**src/rtl/display_pkg.sv**
```systemverilog
// rtl/display_pkg.sv - pattern mode encodings shared by the display test-pattern source
package display_pkg;

  localparam int MODE_W = 2;

  typedef enum logic [MODE_W-1:0] {
    MODE_COUNT   = 2'd0,
    MODE_STAGGER = 2'd1,
    MODE_WALK    = 2'd2,
    MODE_ALLSAME = 2'd3
  } mode_t;

endpackage

```
**src/rtl/step_timer.sv**
```systemverilog
// rtl/step_timer.sv - step strobe source: free-run prescaler or synchronised pushbutton edge
module step_timer #(
  parameter int PRESCALE = 2500000
) (
  input  logic clk5,
  input  logic reset,
  input  logic run,
  input  logic stepBtn,
  input  logic clear,
  output logic step
);

  localparam int PW = $clog2(PRESCALE);
  localparam logic [PW-1:0] PLAST = PW'(PRESCALE - 1);

  logic [PW-1:0] pcount;
  logic btnMeta;
  logic btnSync;
  logic btnPrev;
  logic autoStep;
  logic manualStep;

  assign autoStep   = run && (pcount == PLAST);
  assign manualStep = !run && btnSync && !btnPrev;
  assign step       = autoStep || manualStep;

  // Button flops reset high so a button held through reset needs release then press.
  always_ff @(posedge clk5) begin
    if (reset) begin
      pcount  <= '0;
      btnMeta <= 1'b1;
      btnSync <= 1'b1;
      btnPrev <= 1'b1;
    end else begin
      btnMeta <= stepBtn;
      btnSync <= btnMeta;
      btnPrev <= btnSync;
      if (clear || !run || autoStep) begin
        pcount <= '0;
      end else begin
        pcount <= pcount + PW'(1);
      end
    end
  end

endmodule

```
**src/rtl/display_pattern_gen.sv**
```systemverilog
// rtl/display_pattern_gen.sv - NDIGITS hex test-pattern source for the seven-segment display
module display_pattern_gen
  import display_pkg::*;
#(
  parameter int NDIGITS  = 4,
  parameter int PRESCALE = 2500000
) (
  input  logic                   clk5,
  input  logic                   reset,
  input  logic [1:0]             mode,
  input  logic                   run,
  input  logic                   stepBtn,
  output logic [4*NDIGITS-1:0]   dispVal,
  output logic [NDIGITS-1:0]     digitEn,
  output logic                   stepPulse
);

  localparam int SW   = 4 * NDIGITS;
  localparam int POSW = $clog2(NDIGITS);
  localparam logic [POSW-1:0] POS_LAST = POSW'(NDIGITS - 1);

  mode_t             modeReg;
  mode_t             modeNext;
  logic [SW-1:0]     s;
  logic [SW-1:0]     sNext;
  logic [POSW-1:0]   pos;
  logic [POSW-1:0]   posNext;
  logic [3:0]        sym;
  logic [3:0]        symNext;
  logic              modeChange;
  logic              step;
  logic              pulseNext;
  logic [SW-1:0]     valNext;
  logic [NDIGITS-1:0] enNext;

  assign modeChange = (mode_t'(mode) != modeReg);

  step_timer #(
    .PRESCALE(PRESCALE)
  ) u_timer (
    .clk5    (clk5),
    .reset   (reset),
    .run     (run),
    .stepBtn (stepBtn),
    .clear   (modeChange),
    .step    (step)
  );

  // A mode change wins over a coincident step, which is dropped.
  always_comb begin
    modeNext  = modeReg;
    sNext     = s;
    posNext   = pos;
    symNext   = sym;
    pulseNext = 1'b0;
    if (modeChange) begin
      modeNext = mode_t'(mode);
      sNext    = '0;
      posNext  = '0;
      symNext  = '0;
    end else if (step) begin
      pulseNext = 1'b1;
      sNext     = s + SW'(1);
      if (modeReg == MODE_WALK && pos != POS_LAST) begin
        posNext = pos + POSW'(1);
      end else begin
        symNext = sym + 4'd1;
        if (modeReg == MODE_WALK) begin
          posNext = '0;
        end
      end
    end
  end

  always_comb begin
    valNext = '0;
    enNext  = '1;
    for (int k = 0; k < NDIGITS; k++) begin
      case (modeNext)
        MODE_COUNT:   valNext[4*k +: 4] = sNext[4*k +: 4];
        MODE_STAGGER: valNext[4*k +: 4] = sNext[k +: 4];
        MODE_WALK: begin
          valNext[4*k +: 4] = (posNext == POSW'(k)) ? symNext : 4'd0;
          enNext[k]         = (posNext == POSW'(k));
        end
        default:      valNext[4*k +: 4] = symNext;
      endcase
    end
  end

  always_ff @(posedge clk5) begin
    if (reset) begin
      modeReg   <= mode_t'(mode);
      s         <= '0;
      pos       <= '0;
      sym       <= '0;
      dispVal   <= '0;
      digitEn   <= '1;
      stepPulse <= 1'b0;
    end else begin
      modeReg   <= modeNext;
      s         <= sNext;
      pos       <= posNext;
      sym       <= symNext;
      dispVal   <= valNext;
      digitEn   <= enNext;
      stepPulse <= pulseNext;
    end
  end

endmodule
```
**config.mk**
```make
export PLATFORM = ihp-sg13g2
export DESIGN_NAME = display_pattern_gen
export DESIGN_NICKNAME = d
export VERILOG_FILES = /design/src/rtl/display_pkg.sv /design/src/rtl/step_timer.sv /design/src/rtl/display_pattern_gen.sv
export SDC_FILE = /design/constraint.sdc
export NUM_CORES = 1
export LEC_CHECK = 0
export ABC_AREA = 1
export BUFFER_PORTS_ARGS = -buffer_cell sg13g2_buf_2
export CORE_ASPECT_RATIO = 0.9
export CORE_MARGIN = 20
export CORE_UTILIZATION = 60
export DETAILED_ROUTE_END_ITERATION = 10
export PLACE_DENSITY = 0.83
export SKIP_CTS_REPAIR_TIMING = 1
export SLEW_MARGIN = 5
export SYNTH_ARGS = -nofsm -noshare
export SYNTH_HDL_FRONTEND = slang
export SYNTH_SLANG_ARGS = --single-unit
export TNS_END_PERCENT = 20
```
**constraint.sdc**
```tcl
create_clock -name clk5 -period 3.1 [get_ports clk5]
set_input_delay 0.465 -clock clk5 [delete_from_list [all_inputs] [get_ports clk5]]
set_output_delay 0.465 -clock clk5 [all_outputs]
set_load 0.02 [all_outputs]
```
### After elaboration in Yosys (flattened, before gate mapping)

Cells that the tools add are included.
Widths: inputs -> output; s select.

| cells by class | value |
|---|---|
| add/sub/neg operators | 4 |
| $mul | 0 |
| div/mod/pow operators | 0 |
| magnitude comparators | 0 |
| equal/unequal tests | 9 |
| shift-type cells | 0 |
| muxes and demuxes | 20 |
| bitwise logic cells | 1 |
| reduce and logical (&&, ||, !) cells | 15 |

Operators with widths:

| kind | number |
|---|---|
| $pmux 4 s3 | 3 |
| $mux 16 | 2 |
| $mux 4 | 7 |
| $add 22x1->22 const B | 1 |
| $eq 22x22->1 const B | 1 |
| $add 16x1->16 const B | 1 |
| $mux 2 | 6 |
| $eq 2x2->1 const B | 4 |
| $pmux 4 s2 | 1 |
| $reduce_or 2->1 | 4 |
| $add 4x1->4 const B | 1 |
| $eq 2x1->1 const B | 2 |
| $logic_and 1x1->1 | 4 |
| $logic_not 2->1 | 2 |
| $logic_or 1x1->1 | 3 |
| $add 2x1->2 const B | 1 |
| $logic_not 1->1 | 2 |
| $ne 2x2->1 | 1 |
| $ne 2x2->1 const B | 1 |
| $mux 1 | 1 |
| $not 1->1 | 1 |

| word-level totals | value |
|---|---|
| register bits after elaboration | 70 |
| latch bits | 0 |
| RAM bits | 0 |
| memory bits (read-only) | 0 |
| input bits | 6 |
| output and inout port bits | 21 |
| logic and storage cells | 60 |
| memories kept | 0 |

### Logic depth before layout (Yosys ltp)

Gate-level depths: netlist of the first run.

| depth | value |
|---|---|
| depth in word-level cells | 9 |
| mapped depth | 26 |
| gate-level depth less buffers | 26 |

### Cells and area by module

A second synthesis of the first run with hierarchy kept.

| unflattened totals | value |
|---|---|
| cells, all modules | 365 |
| area, all modules | 5831.3 sq um |

By module, submodules not included:

| module | times used | cells each | area an instance (sq um) | sequential area each (sq um) |
|---|---|---|---|---|
| display_pattern_gen | 1 | 235 | 3750.2 | 2204.5 |
| step_timer | 1 | 130 | 2081.1 | 1224.7 |

### Least setup slack after synthesis of the first run

OpenSTA, ideal clock, no wires.

| path | value |
|---|---|
| kind | input -> register |
| start point | input port run |
| end point | register dispVal[15] |
| setup time | 0.120 ns |
| arrival | 1.806 ns |
| required time | 2.980 ns |
| setup slack | 1.174 ns |
| stages on the path | 13 |
| buffers on the path | 0 |
| cells stage by stage | inv_1 > o21ai_1 > nand4_1 > nor3_2 > nand4_1 > nor3_2 > nand4_1 > nor2_2 > nand3_1 > nand2_1 > nand2_1 > nand3_1 > nand2_1 |

| between the ends | value |
|---|---|
| longest elaborated chain between the ends | 9 |

RTL lines:

| item | line | RTL |
|---|---|---|
| start: declaration | display_pattern_gen.sv:11 | `input logic run,` |
| $logic_not 1->1 | step_timer.sv:24 | `assign manualStep = !run && btnSync && !btnPrev;` |
| $logic_and 1x1->1 (2 in a row) | step_timer.sv:24 |  |
| $logic_or 1x1->1 * | step_timer.sv:25 | `assign step = autoStep \|\| manualStep;` |
| $mux 2 | display_pattern_gen.sv:61 | `end else if (step) begin` |
| $mux 2 | display_pattern_gen.sv:56 | `if (modeChange) begin` |
| $eq 2x2->1 | display_pattern_gen.sv:83 | `valNext[4*k +: 4] = (posNext == POSW'(k)) ? symNext : 4'd0;` |
| $mux 4 | display_pattern_gen.sv:83 |  |
| $pmux 4 s3 * | display_pattern_gen.sv:79 | `case (modeNext)` |
| end signal: assignment | display_pattern_gen.sv:105 | `dispVal <= valNext;` |
| end: declaration | display_pattern_gen.sv:13 | `output logic [4*NDIGITS-1:0] dispVal,` |

Mark *: on every way between the ends. The rest lies on a longest branch, timed or not.
A chain may end at the register's enable or synchronous reset.

### Final worst setup path of the first run

| path | value |
|---|---|
| start point | register u_timer.pcount[0] |
| end point | register dispVal[15] |

| between the ends | value |
|---|---|
| longest elaborated chain between the ends | 8 |

RTL lines:

| item | line | RTL |
|---|---|---|
| start: declaration | step_timer.sv:16 | `logic [PW-1:0] pcount;` |
| start signal: assignment | step_timer.sv:41 | `pcount <= pcount + PW'(1);` |
| $eq 22x22->1 * | step_timer.sv:23 | `assign autoStep = run && (pcount == PLAST);` |
| $logic_and 1x1->1 * | step_timer.sv:23 |  |
| $logic_or 1x1->1 * | step_timer.sv:25 |  |
| $mux 2 | display_pattern_gen.sv:61 |  |
| $mux 2 | display_pattern_gen.sv:56 |  |
| $eq 2x2->1 | display_pattern_gen.sv:83 |  |
| $mux 4 | display_pattern_gen.sv:83 |  |
| $pmux 4 s3 * | display_pattern_gen.sv:79 |  |

Marks and branches as above.

==> flow_summary.ini, run 1 <==
[synth]
netlist_area_um2 = 5840
syn_area_per_cell_um2 = 15.8
ys_types = 24
synth_warnings = 1
synthCells = 369
synth_seq_cells = 70
ys_seq_area_share_pct = 58.7

[worst_hold_path]
holdPathStages = 1
hold_class = input port to flip-flop

[timing]
skew_ns = 0.00308
drv_fanout = 1
relSlewSlack_pct = 86.7
finalSetupTns_ns = 0
post-route-period-util_pct = 75.9
setup_viol = 0
max_slew.worst_pin.slew_ns = 0.333
hold_violations = 0
drv_slew = 0
rsz0062_at_grt = false
period_needed_ns = 2.35
fmax_mhz = 425

[place]
io_buffers = 26
place_congestion = 0.498
dpl_cell_area_um2 = 6580
hpwl_mm = 7.04

[global_routing]
antenna_found_initial = 0
grt_max_degree = 17
grt.total_usage_pct = 7.02
overflow = 0
grt_pass1_wl_mm = 15.2
grt_pass1_vias = 2585

[die]
dieArea_um2 = 19200
die_h_um = 134
start_util_pct = 62.1
die_w_um = 144
num_rows = 24
io_pins = 27
tap_cells = 0
core_area_um2 = 9410

[route]
drc = 0
num_vias = 2592
drt-initial-drc-count = 139
ant_nets = 0
wl_mm = 9.31
route.detailed.vias_per_inst = 5.25
drt_first_pass_iters = 4
wire_per_inst_um = 18.8

[layout]
nets = 492
antenna_cells = 0
syn2layout_area_growth_pct = 20.3
fillers = 424
drive_gt1_share_pct = 12.6
final_area_um2 = 7030

[clock_tree]
cts_made_buffers = 17
clkTransAtPathRegs_ns = 0.03
tritoncts = built
clk_latency_ns = 0.33
h-tree-depth = 4
clkSinkCount = 70
root_buffer = buf_4
clockBufferDepth = 2

[critical_path]
r2r_cells = 17
critPathKind = flip-flop to flip-flop
cp_data_arrival_time_ns = 2.57
cp_max_fo = 5
required_ns = 3.32
endpoint_kind = flip-flop
crit_path_start_kind = flip-flop

[pwr]
p_per_area_nw_per_um2 = 272
p_seq_share_pct = 63.8
p_switching_uw = 284
combPwrFrac_pct = 2.4
clkPwrFrac_pct = 33.7
intPower_uw = 1630
leakage_uw = 0.182
switching_share_pct = 14.9
vdd_drop_max_mv = 2.90

[status]
violations = max-fanout violations
status = finished with violations

[run]
max_cap_viol_count = 0
-- Yosys cell counts --
cell type / count / share of area, %
a21o_1: 2 / 0.43
a21oi_1: 17 / 2.6
a221oi_1: 1 / 0.25
a22oi_1: 5 / 0.93
and2_1: 5 / 0.78
buf_1: 5 / 0.62
buf_8: 1 / 0.40
dfrbpq_1: 70 / 59
inv_1: 60 / 5.6
nand2_1: 45 / 5.6
nand2_2: 6 / 1.1
nand2b_1: 4 / 0.62
nand3_1: 13 / 2.0
nand3b_1: 2 / 0.43
nand4_1: 3 / 0.56
nor2_1: 66 / 8.2
nor2_2: 7 / 1.3
nor2b_1: 2 / 0.31
nor2b_2: 2 / 0.43
nor3_1: 34 / 5.3
nor3_2: 4 / 1.1
o21ai_1: 10 / 1.6
tiehi: 1 / 0.12
xnor2_1: 4 / 0.99
-- power groups by stage --
stage / clock network, uW / registers [uW] / logic [uW]
final: 644 / 1220 / 46.7
after global routing: 697 / 1220 / 52.5
after CTS: 659 / 1220 / 45.0
after detailed placement: 0 / 1230 / 44.6
after global placement: 0 / 1230 / 43.7
after floorplan: 0 / 1230 / 30.1
-- path summary, 6_finish.rpt --
kind / slack [ns] / to / from
min: 0.26 / modeReg[1] / mode[1]
min reg2reg: 0.28 / u_timer.btnSync / u_timer.btnMeta
max reg2reg: 0.75 / dispVal[15] / u_timer.pcount[0]
max: 0.75 / dispVal[15] / u_timer.pcount[0]
-- flip-flops by register name, summed over array words and instances (netlist names) --
name and cells:
u_timer.pcount 22, u_timer.btnPrev 1, s 16, stepPulse 1, modeReg 2, pos 2
dispVal 16, digitEn 4, sym 4, u_timer.btnSync 1, u_timer.btnMeta 1
-- metal layers --
| layer | up-vias | global-route usage (%) | routed length (um) |
|---|---|---|---|
| Metal5 | - | 0 | 0 |
| Metal4 | 0 | 0 | 354 |
| Metal3 | 86 | 10.4 | 3770 |
| Metal2 | 1113 | 18.9 | 5180 |
| Metal1 | 1393 | - | - |
-- placed cells by master (no fill, tap or decap), types with 2 or more instances in the layout --
master	n
buf_2	26
nor2b_1	2
and2_1	5
a21o_1	2
inv_1	70
buf_8	16
nand2_1	45
nor3_1	34
nand2b_1	4
dfrbpq_1	70
nand3_1	13
nor2_1	66
tiehi	70
nor2_2	7
nand2_2	6
a22oi_1	5
nor2b_2	2
nand3b_1	2
o21ai_1	10
xnor2_1	4
a21oi_1	17
buf_1	9
nand4_1	3
nor3_2	4
-- worst max-delay path: stages (launching register included) --
cell and delay, ns:
dfrbpq_1 0.20, nand2_2 0.07, nor2b_2 0.09, nand3_1 0.15
nor2_2 0.08, nand2_2 0.06, nand2_2 0.04, nand4_1 0.16
nor3_2 0.17, nand4_1 0.23, nor3_2 0.19, nand4_1 0.27
nor2_2 0.16, nand3_1 0.14, nand2_1 0.08, nand2_1 0.06
nand3_1 0.04, nand2_1 0.04
-- cells by family (layout without fill, tap and decap cells) --
family                 Yosys count  count (layout)  synth area share, %
AO/OA/AOI/OAI                   35              35                 5.80
other                            1              70                0.124
XOR/XNOR                         4               4                0.994
flip-flops                      70              70                 58.7
AND/OR/NAND/NOR                193             193                 27.8
buffers and inverters           66             122                 6.62
-- through the flow --
stage | std cells | hold slack, ns | utilization, % | worst slack (ns) | total power (uW)
floorplan | 438 | 0.253 | - | 1.17 | 1260
global placement | 467 | 0.257 | 70.0 | 0.943 | 1280
detailed placement | 467 | 0.269 | 70.0 | 0.802 | 1280
CTS | 494 | 0.250 | 74.7 | 0.772 | 1920
global route | 494 | 0.242 | 74.7 | 0.459 | 1970
finish | 494 | 0.263 | 74.7 | 0.746 | 1910
-- final cells by class --
cell class / count / area [um2] / share of cell area (%)
Sequential cell: 70 / 3430 / 48.8
Inverter: 60 / 327 / 4.65
Clock inverter: 10 / 54.4 / 0.774
Tie cell: 70 / 508 / 7.23
Clock buffer: 17 / 392 / 5.57
Timing Repair Buffer: 35 / 301 / 4.28
Multi-Input combinational cell: 232 / 2020 / 28.7
Power figures use the tool's default switching activity.
==> run 2: changes to the inputs <==
--- a/config.mk
+++ b/config.mk
@@ -5,13 +5,13 @@
 export SDC_FILE = /design/constraint.sdc
 export NUM_CORES = 1
 export LEC_CHECK = 0
-export ABC_AREA = 1
+export ABC_AREA = 0
 export BUFFER_PORTS_ARGS = -buffer_cell sg13g2_buf_2
 export CORE_ASPECT_RATIO = 0.9
 export CORE_MARGIN = 20
-export CORE_UTILIZATION = 60
+export CORE_UTILIZATION = 59
 export DETAILED_ROUTE_END_ITERATION = 10
-export PLACE_DENSITY = 0.83
+export PLACE_DENSITY = 0.81
 export SKIP_CTS_REPAIR_TIMING = 1
 export SLEW_MARGIN = 5
 export SYNTH_ARGS = -nofsm -noshare
==> constraint.sdc (replaced) <==
create_clock -name clk5 -period 2.25 [get_ports clk5]
set_input_delay 0.3375 -clock clk5 [delete_from_list [all_inputs] [get_ports clk5]]
set_output_delay 0.3375 -clock clk5 [all_outputs]
set_load 0.02 [all_outputs]
==> flow_summary.ini, run 2 <==
[route]
drt-initial-drc-count = 161
ant_nets = 0
drc = 0
wl_mm = 10.7
num_vias = 2785
wire_per_inst_um = 21.7
route.detailed.vias_per_inst = 5.65
drt_first_pass_iters = 4

[timing]
setup_viol = 0
max_slew.worst_pin.slew_ns = 0.443
drv_fanout = 1
period_needed_ns = 1.92
rsz0062_at_grt = false
skew_ns = 0.00422
hold_violations = 0
relSlewSlack_pct = 82.3
layout_setup_ws_ns = 0.333
drv_slew = 0
post-route-period-util_pct = 85.2
finalSetupTns_ns = 0
fmax_mhz = 522

[layout]
drive_gt1_share_pct = 11.4
fin_cells = 493
largest_register = u_timer.pcount
nets = 491
reg_top3 = u_timer.pcount x22, dispVal x16, s x16
antenna_cells = 0
final_cell_mix = 70 x dfrbpq_1, 70 x tiehi, 41 x nor2_1, 32 x nand2_1, 27 x buf_2
syn2layout_area_growth_pct = 18.6
largest_reg_flops = 22
fillers = 483

[clock_tree]
clkTransAtPathRegs_ns = 0.03
h-tree-depth = 4
clockBufferDepth = 2
clk_latency_ns = 0.33
tritoncts = built
cts_made_buffers = 17
clkSinkCount = 70
root_buffer = buf_4

[critical_path]
cp_max_fo = 8
crit_path_start_kind = flip-flop
r2r-start = u_timer.pcount[9]
r2r_cells = 9
regToRegEndpoint = dispVal[11]
required_ns = 2.44
crit_end = dispVal[11]
critPathKind = flip-flop to flip-flop
crit_path_start = u_timer.pcount[9]
endpoint_kind = flip-flop
cp_data_arrival_time_ns = 2.11
reg2reg_slack_ns = 0.33

[status]
status = finished with violations
violations = max-fanout violations

[synth]
ys.flop_type = dfrbpq_1
synthDominantCellAreaShare_pct = 53.6
ys_types = 36
syn_area_per_cell_um2 = 17.3
synth_commonest_cells = 70 x dfrbpq_1, 41 x nor2_1, 32 x nand2_1, 26 x nand3_1, 24 x xor2_1
ys_seq_area_share_pct = 53.6
synth_seq_cells = 70
synthTopCellsByArea = dfrbpq_1 54%, xor2_1 5.4%, nor2_1 4.7%
synth_warnings = 1
synthMostInstantiatedCell = dfrbpq_1
synthCells = 369
netlist_area_um2 = 6390
post-synth-top-area-cell = dfrbpq_1

[place]
hpwl_mm = 8.40
place_congestion = 0.488
dp.cells = 466
post-place-ws_ns = 0.399
io_buffers = 26

[global_routing]
grt_pass1_wl_mm = 17.1
grt.total_usage_pct = 7.38
overflow = 0
antenna_found_initial = 0
grt_max_degree = 17
grt_pass1_vias = 2830

[die]
core_area_um2 = 10300
start_util_pct = 61.8
dieArea_um2 = 20800
tap_cells = 0
die_w_um = 150
io_pins = 27
num_rows = 25
die_h_um = 139

[pwr]
p_per_area_nw_per_um2 = 346
vdd_drop_max_mv = 6.89
leakage_uw = 0.206

[run]
max_cap_viol_count = 0

[worst_hold_path]
hold_class = input port to flip-flop
[run 2: logic make-up (layout without fill, tap and decap cells)]
group,after synthesis,in the layout,synth area share [%]
compound gates,49,49,7.49
xor+xnor,42,42,9.53
buf+inv,22,77,2.47
flops,70,70,53.6
mux,3,3,0.851
other cells,1,70,0.114
simple gates,182,182,25.9
[run 2: cell type report]
cell class	instances	area (um2)	share of cell area [%]
tie cells	70	508	6.70
multi-input cells	276	2800	36.9
inverters	8	45.4	0.598
clock buffers	17	392	5.17
repair buffers	42	354	4.67
clock inverters	10	54.4	0.718
flip-flops and latches	70	3430	45.2
[run 2: through the flow]
step           total power, uW  hold slack [ns]  instance area [um2]  util [%]
2_1_floorplan             1730            0.266                 6890         -
3_3_place_gp              1750            0.270                 7140      69.0
3_5_place_dp              1750            0.285                 7140      69.0
4_1_cts                   2640            0.119                 7580      73.3
5_1_grt                   2700            0.108                 7580      73.3
6_report                  2620            0.133                 7580      73.3
[run 2: power breakdown]
group / internal, uW / switching, uW
Combinational: 14.4 / 44.9
Sequential: 1680 / 3.16
Clock: 548 / 339
Total: 2240 / 387
[run 2: metal layers]
metal / wire length [um] / track usage, %
Metal5: 18 / 0
Metal4: 268 / 0
Metal3: 5120 / 12.9
Metal2: 5300 / 16.9
[run 2: worst min-delay path by stage]
stage	cells after the start	slack, ns	endpoint	from
2_1_floorplan	1	0.27	u_timer.btnSync	u_timer.btnMeta
3_3_place_gp	1	0.27	u_timer.btnSync	u_timer.btnMeta
3_5_place_dp	1	0.28	u_timer.btnSync	u_timer.btnMeta
4_1_cts	1	0.12	modeReg[1]	mode[1]
5_1_grt	1	0.11	modeReg[1]	mode[1]
6_report	1	0.13	modeReg[1]	mode[1]
[run 2: critical path, stage by stage, from the launching register on]
cell      delay (ns)
dfrbpq_1        0.22
nor4_2          0.15
nand4_1         0.26
or4_1           0.38
buf_2           0.18
buf_1           0.14
a21oi_1         0.11
xor2_1          0.19
a22oi_1         0.09
o21ai_1         0.06
==> run 3: changes to the inputs <==
--- a/config.mk
+++ b/config.mk
@@ -5,11 +5,11 @@
 export SDC_FILE = /design/constraint.sdc
 export NUM_CORES = 1
 export LEC_CHECK = 0
-export ABC_AREA = 0
+export ABC_AREA = 1
 export BUFFER_PORTS_ARGS = -buffer_cell sg13g2_buf_2
 export CORE_ASPECT_RATIO = 0.9
 export CORE_MARGIN = 20
-export CORE_UTILIZATION = 59
+export CORE_UTILIZATION = 58
 export DETAILED_ROUTE_END_ITERATION = 10
 export PLACE_DENSITY = 0.81
 export SKIP_CTS_REPAIR_TIMING = 1
==> flow_summary.ini, run 3 (synthesized netlist as in run 1, its figures left out) <==
[timing]
setup_viol = 5
rsz0062_at_grt = true
hold_violations = 0
skew_ns = 0.00378
drv_fanout = 1
period_needed_ns = 2.32
layout_setup_ws_ns = -0.0693
relSlewSlack_pct = 89.3
drv_slew = 0
max_slew.worst_pin.slew_ns = 0.268
post-route-period-util_pct = 103
fmax_mhz = 431

[pwr]
switching_share_pct = 14.9
combPwrFrac_pct = 2.5
p_seq_share_pct = 63.8
leakage_uw = 0.185
p_switching_uw = 392
p_per_area_nw_per_um2 = 367
vdd_drop_max_mv = 3.86
clkPwrFrac_pct = 33.7
finalPower_uw = 2630
intPower_uw = 2240

[layout]
utilization_pct = 75.0
final_common_cell = tiehi
regArea_um2 = 3430
largest_register = u_timer.pcount
fillers = 424
antenna_cells = 0
largest_reg_flops = 22
reg_top3 = u_timer.pcount x22, dispVal x16, s x16
final_cell_mix = 70 x tiehi, 67 x inv_1, 67 x dfrbpq_1, 66 x nor2_1, 42 x nand2_1
nets = 508
drive_gt1_share_pct = 14.7
final_area_um2 = 7180
multi_input_area_um2 = 2040
syn2layout_area_growth_pct = 23.0

[global_routing]
overflow = 0
antenna_found_initial = 0
grt_pass1_wl_mm = 14.7
grt_pass1_vias = 2496
grt.total_usage_pct = 6.81
grt_max_degree = 17

[status]
status = finished with violations
violations = max-fanout violations, negative setup slack

[route]
drt_first_pass_iters = 4
drc = 0
ant_nets = 0
num_vias = 2587
drt-initial-drc-count = 122
route.detailed.vias_per_inst = 5.07
wl_mm = 9.23
wire_per_inst_um = 18.1
dr_wl_metal3_mm = 3.84
dr_wl_metal4_um = 278
routedLengthmetal2_mm = 5.11

[place]
post-place-ws_ns = 0.0416
io_buffers = 26
dpl_cell_area_um2 = 6590
place_congestion = 0.478
hpwl_mm = 7.00

[clock_tree]
clockBufferDepth = 2
clkSinkCount = 70
tritoncts = built
h-tree-depth = 4
cts_made_buffers = 17
root_buffer = buf_4
clk_latency_ns = 0.33
clkTransAtPathRegs_ns = 0.03

[critical_path]
reg2reg_slack_ns = -0.07
cp_max_fo = 4
cp_data_arrival_time_ns = 2.53
crit_path_start_kind = flip-flop
endpoint_kind = flip-flop
required_ns = 2.47
critPathKind = flip-flop to flip-flop

[run]
max_cap_viol_count = 0

[die]
tap_cells = 0
io_pins = 27
die_h_um = 135
die_w_um = 146
num_rows = 24
start_util_pct = 61.0
dieArea_um2 = 19700
core_area_um2 = 9580

[worst_hold_path]
hold_class = input port to flip-flop
-- run 3: changes by cell type in the layout (fill, tap and decap cells not counted), sizes merged, moves of 11 or more --
cell	delta
nor3	+36
xnor2	-14
nor2	+31
nand2b	-13
inv	+52
and2	-16
nand3	-13
nand2	+17
o21ai	-11
xor2	-24
-- run 3: cell type report --
cell class	count	share of cell area (%)
repair buffers	51	5.86
multi-input cells	232	28.4
flip-flops and latches	70	47.8
inverters	60	4.62
clock inverters	10	0.758
tie cells	70	7.07
clock buffers	17	5.46
-- run 3: through the flow --
step	cells	hold slack (ns)	TNS, ns
6_report	510	0.126	-0.213
2_1_floorplan	438	0.253	0
3_3_place_gp	468	0.256	0
5_1_grt	510	0.0950	-1.88
3_5_place_dp	468	0.265	0
4_1_cts	495	0.113	0
-- run 3: final timing paths --
path | start | endpoint | cells past startpoint
setup reg to reg | u_timer.pcount[1] | dispVal[15] | 18
setup / recovery | u_timer.pcount[1] | dispVal[15] | 18
hold reg to reg | u_timer.btnMeta | u_timer.btnSync | 1
hold / removal | mode[1] | modeReg[1] | 1
-- run 3: metal layers --
layer   track usage (%)  share of wire, %
Metal2             18.2                55
Metal3             10.2                42
Metal4                0               3.0
Metal5                0                 0
-- run 3: power groups by stage --
stage	logic (uW)	registers, uW	clock network (uW)
6_report	65.2	1680	888
5_1_grt	74.6	1680	961
4_1_cts	62.5	1680	907
3_5_place_dp	62.3	1700	0
3_3_place_gp	60.5	1700	0
2_1_floorplan	41.4	1700	0
-- run 3: critical path, cell delays in order (launching register included) --
cell,delay (ns)
dfrbpq_2,0.19
nand2_2,0.07
nor2b_2,0.09
nand3_1,0.12
buf_2,0.10
nor2_2,0.06
nand2_2,0.06
nand2_2,0.04
nand4_1,0.18
nor3_2,0.20
nand4_1,0.15
buf_2,0.11
nor3_2,0.11
nand4_1,0.25
nor3_2,0.17
nand3_1,0.14
nand2_1,0.06
nand3_1,0.07
nand2_1,0.04
